[config.mk]
export PLATFORM = ihp-sg13g2
export DESIGN_NAME = fft_4x4_2d_stream_flat
export DESIGN_NICKNAME = d
export VERILOG_FILES = /design/src/rtl/fft_4x4_2d_stream_if.sv /design/src/rtl/fft_4x4_2d_stream.sv /design/src/flat_wrapper.sv
export SDC_FILE = /design/constraint.sdc
export NUM_CORES = 2
export LEC_CHECK = 0
export BUFFER_PORTS_ARGS = -buffer_cell sg13g2_buf_2
export CELL_PAD_IN_SITES_DETAIL_PLACEMENT = 1
export CELL_PAD_IN_SITES_GLOBAL_PLACEMENT = 2
export CORE_ASPECT_RATIO = 0.6
export CORE_MARGIN = 20
export CORE_UTILIZATION = 41
export CTS_CLUSTER_SIZE = 4
export DETAILED_ROUTE_END_ITERATION = 16
export GPL_TIMING_DRIVEN = 0
export PLACE_DENSITY = 0.78
export RECOVER_POWER = 50
export REMOVE_ABC_BUFFERS = 1
export SKIP_LAST_GASP = 1
export SLEW_MARGIN = 20
export SYNTH_ARGS = -nofsm -noshare
export SYNTH_HDL_FRONTEND = slang
export SYNTH_SLANG_ARGS = --single-unit
export TNS_END_PERCENT = 10
[constraint.sdc]
create_clock -name clk -period 4.61 [get_ports clk]
set_input_delay 0.461 -clock clk [delete_from_list [all_inputs] [get_ports clk]]
set_output_delay 0.461 -clock clk [all_outputs]
set_load 0.03 [all_outputs]
[src/rtl/fft_4x4_2d_stream_if.sv]
// Row-in / row-out handshake bundle for fft_4x4_2d_stream; OUT_W tracks the FFT_SCALE_EN build macro.
// master = upstream/downstream side (drives rows in, accepts rows out); slave = the transform block.
interface fft_4x4_2d_stream_if #(
    parameter int DATA_W = 16
);
`ifdef FFT_SCALE_EN
    localparam int OUT_W = DATA_W;
`else
    localparam int OUT_W = DATA_W + 4;
`endif

    logic                     in_valid;
    logic                     in_ready;
    logic signed [DATA_W-1:0] din_real_0, din_real_1, din_real_2, din_real_3;
    logic signed [DATA_W-1:0] din_imag_0, din_imag_1, din_imag_2, din_imag_3;
    logic                     out_valid;
    logic                     out_ready;
    logic [1:0]               out_row;
    logic                     out_last;
    logic signed [OUT_W-1:0]  dout_real_0, dout_real_1, dout_real_2, dout_real_3;
    logic signed [OUT_W-1:0]  dout_imag_0, dout_imag_1, dout_imag_2, dout_imag_3;
    logic                     done;

    modport master (
        output in_valid, din_real_0, din_real_1, din_real_2, din_real_3,
               din_imag_0, din_imag_1, din_imag_2, din_imag_3, out_ready,
        input  in_ready, out_valid, out_row, out_last, done,
               dout_real_0, dout_real_1, dout_real_2, dout_real_3,
               dout_imag_0, dout_imag_1, dout_imag_2, dout_imag_3
    );

    modport slave (
        input  in_valid, din_real_0, din_real_1, din_real_2, din_real_3,
               din_imag_0, din_imag_1, din_imag_2, din_imag_3, out_ready,
        output in_ready, out_valid, out_row, out_last, done,
               dout_real_0, dout_real_1, dout_real_2, dout_real_3,
               dout_imag_0, dout_imag_1, dout_imag_2, dout_imag_3
    );
endinterface

[src/rtl/fft_4x4_2d_stream.sv]
// Streaming 4x4 2D DFT (rows then columns, radix-4, no multipliers); FFT_SCALE_EN scales by 1/16 round-half-up.
// Latency: out_valid 4 cycles after the 4th row accept; output row held under out_ready=0, in_ready=0 from COL until row 3 leaves.
module fft_4x4_2d_stream #(
    parameter int DATA_W     = 16,
    parameter int COMPLEX_IN = 1
) (
    input  logic              clk,
    input  logic              reset_n,
    fft_4x4_2d_stream_if.slave io
);
    localparam int RW = DATA_W + 2;
    localparam int CW = DATA_W + 4;
`ifdef FFT_SCALE_EN
    localparam int OUT_W = DATA_W;
`else
    localparam int OUT_W = CW;
`endif

    typedef enum logic [1:0] {S_IDLE, S_LOAD, S_COL, S_OUT} state_t;

    state_t state, state_nxt;
    logic [1:0] row_cnt, col_cnt, out_cnt;
    logic       acc_in, acc_out, done_q;

    logic signed [RW-1:0]    rb_re [4][4], rb_im [4][4];   // [n1][k2]
    logic signed [OUT_W-1:0] cb_re [4][4], cb_im [4][4];   // [k1][k2]
    logic signed [OUT_W-1:0] do_re [4], do_im [4];

    logic signed [RW-1:0]    xr [4], xi [4], yr [4], yi [4];
    logic signed [CW-1:0]    cr [4], ci [4], zr [4], zi [4];
    logic signed [OUT_W-1:0] cs_re [4], cs_im [4];

    function automatic logic signed [OUT_W-1:0] scale(input logic signed [CW-1:0] v);
`ifdef FFT_SCALE_EN
        logic signed [CW:0] t;
        t = (CW+1)'(v) + (CW+1)'(8);
        return OUT_W'(t >>> 4);
`else
        return v;
`endif
    endfunction

    // Row DFT of the presented beat
    always_comb begin
        xr[0] = RW'(io.din_real_0);
        xr[1] = RW'(io.din_real_1);
        xr[2] = RW'(io.din_real_2);
        xr[3] = RW'(io.din_real_3);
        for (int n = 0; n < 4; n++) xi[n] = '0;
        if (COMPLEX_IN != 0) begin
            xi[0] = RW'(io.din_imag_0);
            xi[1] = RW'(io.din_imag_1);
            xi[2] = RW'(io.din_imag_2);
            xi[3] = RW'(io.din_imag_3);
        end
        yr[0] = xr[0] + xr[1] + xr[2] + xr[3];
        yi[0] = xi[0] + xi[1] + xi[2] + xi[3];
        yr[1] = (xr[0] - xr[2]) + (xi[1] - xi[3]);
        yi[1] = (xi[0] - xi[2]) - (xr[1] - xr[3]);
        yr[2] = xr[0] - xr[1] + xr[2] - xr[3];
        yi[2] = xi[0] - xi[1] + xi[2] - xi[3];
        yr[3] = (xr[0] - xr[2]) - (xi[1] - xi[3]);
        yi[3] = (xi[0] - xi[2]) + (xr[1] - xr[3]);
    end

    // Column DFT of buffered column col_cnt
    always_comb begin
        for (int n = 0; n < 4; n++) begin
            cr[n] = CW'(rb_re[n][col_cnt]);
            ci[n] = CW'(rb_im[n][col_cnt]);
        end
        zr[0] = cr[0] + cr[1] + cr[2] + cr[3];
        zi[0] = ci[0] + ci[1] + ci[2] + ci[3];
        zr[1] = (cr[0] - cr[2]) + (ci[1] - ci[3]);
        zi[1] = (ci[0] - ci[2]) - (cr[1] - cr[3]);
        zr[2] = cr[0] - cr[1] + cr[2] - cr[3];
        zi[2] = ci[0] - ci[1] + ci[2] - ci[3];
        zr[3] = (cr[0] - cr[2]) - (ci[1] - ci[3]);
        zi[3] = (ci[0] - ci[2]) + (cr[1] - cr[3]);
        for (int k = 0; k < 4; k++) begin
            cs_re[k] = scale(zr[k]);
            cs_im[k] = scale(zi[k]);
        end
    end

    always_comb begin
        state_nxt = state;
        acc_in    = io.in_valid && (state == S_LOAD);
        acc_out   = io.out_ready && (state == S_OUT);
        case (state)
            S_IDLE:  state_nxt = S_LOAD;
            S_LOAD:  if (acc_in && row_cnt == 2'd3) state_nxt = S_COL;
            S_COL:   if (col_cnt == 2'd3) state_nxt = S_OUT;
            S_OUT:   if (acc_out && out_cnt == 2'd3) state_nxt = S_LOAD;
            default: state_nxt = S_IDLE;
        endcase
    end

    always_ff @(posedge clk or negedge reset_n) begin
        if (!reset_n) begin
            state   <= S_IDLE;
            row_cnt <= '0;
            col_cnt <= '0;
            out_cnt <= '0;
            done_q  <= 1'b0;
            for (int k = 0; k < 4; k++) begin
                do_re[k] <= '0;
                do_im[k] <= '0;
            end
        end else begin
            state  <= state_nxt;
            done_q <= acc_out && (out_cnt == 2'd3);
            if (acc_in)          row_cnt <= row_cnt + 2'd1;
            if (state == S_COL)  col_cnt <= col_cnt + 2'd1;
            if (acc_out)         out_cnt <= out_cnt + 2'd1;
            // Row 0 bin 3 is produced on the same edge that enters OUT, so bypass it
            if (state == S_COL && col_cnt == 2'd3) begin
                for (int k = 0; k < 3; k++) begin
                    do_re[k] <= cb_re[0][k];
                    do_im[k] <= cb_im[0][k];
                end
                do_re[3] <= cs_re[0];
                do_im[3] <= cs_im[0];
            end else if (acc_out && out_cnt != 2'd3) begin
                for (int k = 0; k < 4; k++) begin
                    do_re[k] <= cb_re[out_cnt + 2'd1][k];
                    do_im[k] <= cb_im[out_cnt + 2'd1][k];
                end
            end
        end
    end

    // Data buffers are fully rewritten every frame, so they carry no reset
    always_ff @(posedge clk) begin
        if (acc_in) begin
            for (int k = 0; k < 4; k++) begin
                rb_re[row_cnt][k] <= yr[k];
                rb_im[row_cnt][k] <= yi[k];
            end
        end
        if (state == S_COL) begin
            for (int k = 0; k < 4; k++) begin
                cb_re[k][col_cnt] <= cs_re[k];
                cb_im[k][col_cnt] <= cs_im[k];
            end
        end
    end

    assign io.in_ready    = (state == S_LOAD);
    assign io.out_valid   = (state == S_OUT);
    assign io.out_row     = out_cnt;
    assign io.out_last    = (state == S_OUT) && (out_cnt == 2'd3);
    assign io.done        = done_q;
    assign io.dout_real_0 = do_re[0];
    assign io.dout_real_1 = do_re[1];
    assign io.dout_real_2 = do_re[2];
    assign io.dout_real_3 = do_re[3];
    assign io.dout_imag_0 = do_im[0];
    assign io.dout_imag_1 = do_im[1];
    assign io.dout_imag_2 = do_im[2];
    assign io.dout_imag_3 = do_im[3];
endmodule

[src/flat_wrapper.sv]
// flat-port wrapper written by rule: the top's interface ports become plain ports
module fft_4x4_2d_stream_flat 
#(
    parameter int DATA_W     = 16,
    parameter int COMPLEX_IN = 1
)
  (clk, reset_n, io_in_valid, io_din_real_0, io_din_real_1, io_din_real_2, io_din_real_3, io_din_imag_0, io_din_imag_1, io_din_imag_2, io_din_imag_3, io_out_ready, io_in_ready, io_out_valid, io_out_row, io_out_last, io_done, io_dout_real_0, io_dout_real_1, io_dout_real_2, io_dout_real_3, io_dout_imag_0, io_dout_imag_1, io_dout_imag_2, io_dout_imag_3);
  fft_4x4_2d_stream_if #(.DATA_W(DATA_W)) io_i ();
  input  logic clk;
  input  logic reset_n;
  input wire logic [$bits(io_i.in_valid)-1:0] io_in_valid;
  input wire logic [$bits(io_i.din_real_0)-1:0] io_din_real_0;
  input wire logic [$bits(io_i.din_real_1)-1:0] io_din_real_1;
  input wire logic [$bits(io_i.din_real_2)-1:0] io_din_real_2;
  input wire logic [$bits(io_i.din_real_3)-1:0] io_din_real_3;
  input wire logic [$bits(io_i.din_imag_0)-1:0] io_din_imag_0;
  input wire logic [$bits(io_i.din_imag_1)-1:0] io_din_imag_1;
  input wire logic [$bits(io_i.din_imag_2)-1:0] io_din_imag_2;
  input wire logic [$bits(io_i.din_imag_3)-1:0] io_din_imag_3;
  input wire logic [$bits(io_i.out_ready)-1:0] io_out_ready;
  output wire logic [$bits(io_i.in_ready)-1:0] io_in_ready;
  output wire logic [$bits(io_i.out_valid)-1:0] io_out_valid;
  output wire logic [$bits(io_i.out_row)-1:0] io_out_row;
  output wire logic [$bits(io_i.out_last)-1:0] io_out_last;
  output wire logic [$bits(io_i.done)-1:0] io_done;
  output wire logic [$bits(io_i.dout_real_0)-1:0] io_dout_real_0;
  output wire logic [$bits(io_i.dout_real_1)-1:0] io_dout_real_1;
  output wire logic [$bits(io_i.dout_real_2)-1:0] io_dout_real_2;
  output wire logic [$bits(io_i.dout_real_3)-1:0] io_dout_real_3;
  output wire logic [$bits(io_i.dout_imag_0)-1:0] io_dout_imag_0;
  output wire logic [$bits(io_i.dout_imag_1)-1:0] io_dout_imag_1;
  output wire logic [$bits(io_i.dout_imag_2)-1:0] io_dout_imag_2;
  output wire logic [$bits(io_i.dout_imag_3)-1:0] io_dout_imag_3;
  assign io_i.in_valid = io_in_valid;
  assign io_i.din_real_0 = io_din_real_0;
  assign io_i.din_real_1 = io_din_real_1;
  assign io_i.din_real_2 = io_din_real_2;
  assign io_i.din_real_3 = io_din_real_3;
  assign io_i.din_imag_0 = io_din_imag_0;
  assign io_i.din_imag_1 = io_din_imag_1;
  assign io_i.din_imag_2 = io_din_imag_2;
  assign io_i.din_imag_3 = io_din_imag_3;
  assign io_i.out_ready = io_out_ready;
  assign io_in_ready = io_i.in_ready;
  assign io_out_valid = io_i.out_valid;
  assign io_out_row = io_i.out_row;
  assign io_out_last = io_i.out_last;
  assign io_done = io_i.done;
  assign io_dout_real_0 = io_i.dout_real_0;
  assign io_dout_real_1 = io_i.dout_real_1;
  assign io_dout_real_2 = io_i.dout_real_2;
  assign io_dout_real_3 = io_i.dout_real_3;
  assign io_dout_imag_0 = io_i.dout_imag_0;
  assign io_dout_imag_1 = io_i.dout_imag_1;
  assign io_dout_imag_2 = io_i.dout_imag_2;
  assign io_dout_imag_3 = io_i.dout_imag_3;
  fft_4x4_2d_stream #(.DATA_W(DATA_W), .COMPLEX_IN(COMPLEX_IN)) u_core (.clk(clk), .reset_n(reset_n), .io(io_i));
endmodule
* After elaboration in Yosys (flattened, before gate mapping) *
Memory sizes are Yosys's and may differ from the RTL's.
Index checks and enable logic that the tools add are counted.

storage, ports and cells
  flip-flop bits (word level) = 169
  memory bits (writable) = 1216
  output and inout port bits = 166
  logic and storage cells = 122
  memories kept = 4

memories
  memory        depth  bits a word  read ports  clocked after memory_dff  write ports  line                     source
  u_core.cb_im  4      80           2           0                         4            fft_4x4_2d_stream.sv:26  logic signed [OUT_W-1:0] cb_re [4][4], cb_im [4][4];
  u_core.cb_re  4      80           2           0                         4            fft_4x4_2d_stream.sv:26
  u_core.rb_im  4      72           4           0                         1            fft_4x4_2d_stream.sv:25  logic signed [RW-1:0] rb_re [4][4], rb_im [4][4];
  u_core.rb_re  4      72           4           0                         1            fft_4x4_2d_stream.sv:25

cells by class
  add/subtract/negate cells = 43
  order comparisons = 2
  eq/ne operators = 10
  mux-type cells = 38
  bitwise logic cells = 1
  reduce and logical (&&, ||, !) cells = 11

operators by type and width
  cell                                         count
  two-way mux 80 bit                           5
  binary-select mux 18 bit (select 2 bit)      8
  two-way mux 18 bit                           16
  subtractor 18 x 18 -> 19 bit                 6
  subtractor 16 x 16 -> 17 bit                 6
  adder 19 x 18 -> 20 bit                      4
  adder 17 x 16 -> 18 bit                      4
  adder 20 x 18 -> 20 bit                      2
  adder 20 bit                                 2
  demux 20 bit (select 2 bit)                  1
  subtractor 20 x 18 -> 20 bit                 2
  subtractor 20 bit                            2
  adder 18 x 18 -> 19 bit                      2
  adder 18 x 16 -> 18 bit                      2
  adder 18 bit                                 2
  subtractor 18 x 16 -> 18 bit                 2
  subtractor 18 bit                            2
  adder 16 x 16 -> 17 bit                      2
  two-way mux 20 bit                           1
  == test 2 bit, second input constant         5
  logical AND 1 bit                            8
  case mux 2 bit (4 select lines)              1
  adder 2 x 1 -> 2 bit, second input constant  3
  two-way mux 2 bit                            3
  other kinds (10)                             14

* Logic depth before layout (Yosys ltp) *
  depth in word-level cells = 8
  depth in mapped cells = 38

* Least setup slack after synthesis *
No wires, ideal clock.

  kind = input-to-reg
  start = in io_din_real_3[1]
  end = mem u_core.rb_re[0][71] (netlist bit)
  setup time = 0.132 ns
  arrival time = 4.052 ns
  required time = 4.478 ns
  setup slack = 0.425 ns
  stages = 35
  path buffers = 12
  path through = buf_2 xnor2_1 buf_4 mux2_1 buf_2 or2_1 buf_2 nand3b_1 buf_2 a21oi_2 a221oi_1 nor4_2 buf_2 o21ai_1 a221oi_1 buf_8 a221oi_1 buf_4 a221oi_1 a221oi_1 buf_2 a221oi_1 buf_4 and2_2 buf_8 nand3_1 nand2_2 a21oi_2 buf_8 o21ai_1 nand4_1 a21oi_2 a21oi_2 nor4_2 a21oi_1

on the way
  word-level cells in the longest chain between the ends = 1

RTL lines
  what                     line                     source
  start, declared          flat_wrapper.sv:15       input wire logic [$bits(io_i.din_real_3)-1:0] io_din_real_3;
  adder 18 x 16 -> 18 bit  fft_4x4_2d_stream.sv:56  yr[0] = xr[0] + xr[1] + xr[2] + xr[3];
  end, declared            fft_4x4_2d_stream.sv:25

Every way passes these cells.

==> results.json <==
{
  "share_of_final_layout_standard_cells_stronger_than_drive_strength_1_pct": 7.17,
  "netlist-cell-type-count": 39,
  "num_rows": 124,
  "min_period_ns": 4.62,
  "timing_worst_slew_pin_value_ns": 0.737,
  "timing.final.max_slew_violations": 0,
  "timing.fmax_mhz": 216,
  "min_period_over_period_pct": 100,
  "routed_wire_length_per_instance_um": 34.3,
  "number_of_antenna_violations_at_the_first_check_in_global_routing": 6,
  "routabilityCongestion": 0.498,
  "n_tap_cell": 0,
  "setup_violations": 1,
  "grt_pass1_wl_mm": 605,
  "floorplan.die.width_um": 828,
  "post_drt_via_cell_ratio": 6.09,
  "final_critical_path_setup_slack_ns": -0.00896,
  "initial_util_pct": 41.4,
  "n_antenna_cell": 0,
  "grt_overflow": 0,
  "buffer_type_at_the_clock_tree_root": "sg13g2_buf_16",
  "number_of_nets_in_the_finished_design": 12329,
  "tritoncts_clock_tree": "done",
  "hold_path.class": "flop to flop",
  "crit_fanout": 8,
  "syn_to_final_growth_pct": 19.9,
  "synth-seq-area-share_pct": 42.2,
  "via_count": 74394,
  "drv_fanout": 1,
  "grt_use_total_pct": 12.1,
  "critPathLaunchType": "flop",
  "outcome": "finished, violations left",
  "mean_area_per_synthesized_cell_um2": 14.7,
  "finalCoreUtilization_pct": 49.6,
  "placed_cells": 11379,
  "clk_pin_slew_ns": 0.02,
  "netlist_instances": 10425,
  "worst_slew_margin_rel_pct": 70.6,
  "ant_nets": 0,
  "cts.path.max_buffers": 4,
  "failed_checks": "max-fanout violations, negative setup slack",
  "grt_max_degree": 17,
  "kind_of_end_point_of_the_critical_path": "flop",
  "fin_skew_ns": 0.0294,
  "rsz0062_at_grt": "true",
  "coreArea_um2": 369000,
  "drt-pass1-iter-count": 5,
  "clkLatencyLatePin_ns": 0.46,
  "h-tree-depth": 6,
  "numPortBuffers": 297,
  "boundaryPins": 298,
  "timing.critical_path.slowest_stage_cell": "sg13g2_nor4_2",
  "timing.critical_path.required_ns": 4.92,
  "cts_sinks": 1315,
  "ys.warnings.count": 1,
  "finalWirelength_mm": 419,
  "synthesis.area_um2": 153000,
  "crit_arrival_ns": 4.93,
  "cap_violations": 0,
  "criticalPathCategory": "flop to flop",
  "drt-initial-drc-count": 3116,
  "cts_buffers": 410,
  "fp.dieArea_um2": 425000,
  "flip_flop_and_latch_count_after_synthesis": 1315,
  "drc": 0,
  "first_global_vias": 77330,
  "hold_violations": 0,
  "die-height_um": 513,
  "place.detailed.hpwl_mm": 334,
  "critPathMaxStageDelay_ns": 0.44,
  "finalNonFillerCells": 12223
}
## cells in the mapped netlist (all sizes together)
master	number	area share, %
and2	109	0.65
a221oi	107	1.0
nand3b	15	0.12
dfrbpq	1315	42
o21ai	1770	11
nand3	126	0.75
xor2	235	2.2
nand4	43	0.31
mux2	100	1.2
or3	27	0.22
nor3	239	1.4
a21oi	730	4.4
inv	270	0.96
nor2	759	3.6
tiehi	1	0.0047
a21o	129	1.1
or2	89	0.53
a22oi	128	0.91
nand2	1609	7.7
xnor2	685	6.5
and4	4	0.038
buf	1258	7.0
nand2b	188	1.1
nor2b	287	1.7
and3	17	0.14
nor4	45	0.39
mux4	136	3.4
or4	4	0.038
## routing by layer
| metal | GRT usage (%) | wire [um] | up-vias | part of all wire (%) |
|---|---|---|---|---|
| Metal3 | 23.2 | 216000 | 1070 | 51 |
| Metal4 | 0.0926 | 6950 | 8 | 1.7 |
| Metal2 | 25.3 | 196000 | 34955 | 47 |
| Metal1 | - | - | 38361 | - |
| Metal5 | 0 | 109 | - | 0.026 |
## final timing paths
path	slack (ns)	start	depth (start not counted)	to
min in group asynchronous	0.90	reset_n	3	u_core.io.dout_real_3[18]
worst min register to register	0.28	u_core.cb_re[3][57]	2	u_core.cb_re[3][57]
max in group asynchronous	2.44	reset_n	6	u_core.io.done
worst max register to register	-0.009	u_core.col_cnt[1]	30	u_core.cb_im[3][18]
worst min-delay path	0.28	u_core.cb_re[3][57]	2	u_core.cb_re[3][57]
worst max-delay path	-0.009	u_core.col_cnt[1]	30	u_core.cb_im[3][18]
## registers in the layout, summed over array words and instances (netlist names), 20 cells and up
signal,flops
u_core.cb_im,293
u_core.cb_re,293
u_core.io.dout_imag_0,20
u_core.io.dout_imag_1,20
u_core.io.dout_imag_2,20
u_core.io.dout_imag_3,20
u_core.io.dout_real_0,20
u_core.io.dout_real_1,20
u_core.io.dout_real_2,20
u_core.io.dout_real_3,20
u_core.rb_im,280
u_core.rb_re,280
## final cells by class
class | count | area [um^2]
Multi-Input combinational cell | 7581 | 76700
Inverter | 270 | 1480
Sequential cell | 1315 | 64400
Clock buffer | 437 | 19800
Timing Repair Buffer | 1473 | 12500
Fill cell | 25148 | 186000
Tie cell | 1146 | 8320
Clock inverter | 1 | 5.44
## worst max-delay path: cells and delay by family, from the launching register on
kind / cells / cell delay, ns
flops: 1 / 0.20
buf+inv: 10 / 1.16
xor+xnor: 2 / 0.28
simple gates: 10 / 1.60
compound gates: 7 / 0.99
mux: 1 / 0.25
## layout by cell type, fill, tap and decap left out, types with 136 or more instances in the layout
| cell type | n |
|---|---|
| sg13g2_o21ai_1 | 1770 |
| sg13g2_xor2_1 | 235 |
| sg13g2_mux4_1 | 136 |
| sg13g2_buf_16 | 439 |
| sg13g2_tiehi | 1146 |
| sg13g2_buf_1 | 1151 |
| sg13g2_nand2b_1 | 188 |
| sg13g2_nand2_1 | 1600 |
| sg13g2_dfrbpq_1 | 1313 |
| sg13g2_buf_2 | 221 |
| sg13g2_nor2_1 | 748 |
| sg13g2_xnor2_1 | 685 |
| sg13g2_a21oi_1 | 697 |
| sg13g2_nor3_1 | 218 |
| sg13g2_nor2b_1 | 287 |
| sg13g2_inv_1 | 268 |
## kinds of logic after synthesis
family          count (synthesis)  synth area share, %
buf+inv                      1528                 7.92
compound gates               2864                 17.9
flops                        1315                 42.2
mux                           236                 4.58
other cells                     1              0.00475
simple gates                 3561                 18.7
xor+xnor                      920                 8.74
## repair_timing
item                                    CTS  global route
pin swaps                               100           148
endpoints found under the setup margin  411           337
setup buffers                           195           212
hold endpoints to repair                  0             0
resized for setup                        85            85
hold buffers                              0             0
gates cloned                              0             0
## metrics by stage
stage          instance area [um^2]  TNS [ns]  setup slack (ns)  hold WS (ns)
6_report                     183000  -0.00896          -0.00896         0.279
5_1_grt                      183000    -24.61            -0.301         0.200
4_1_cts                      181000     -6.79            -0.197         0.192
3_5_place_dp                 159000   -392.22             -1.82         0.274
3_3_place_gp                 153000         -            -21.39         0.270
2_1_floorplan                151000  -4788.05            -10.07         0.260
Power is not shown: default switching activity piles up to over one toggle a cycle in this logic, so the estimate is an artifact.
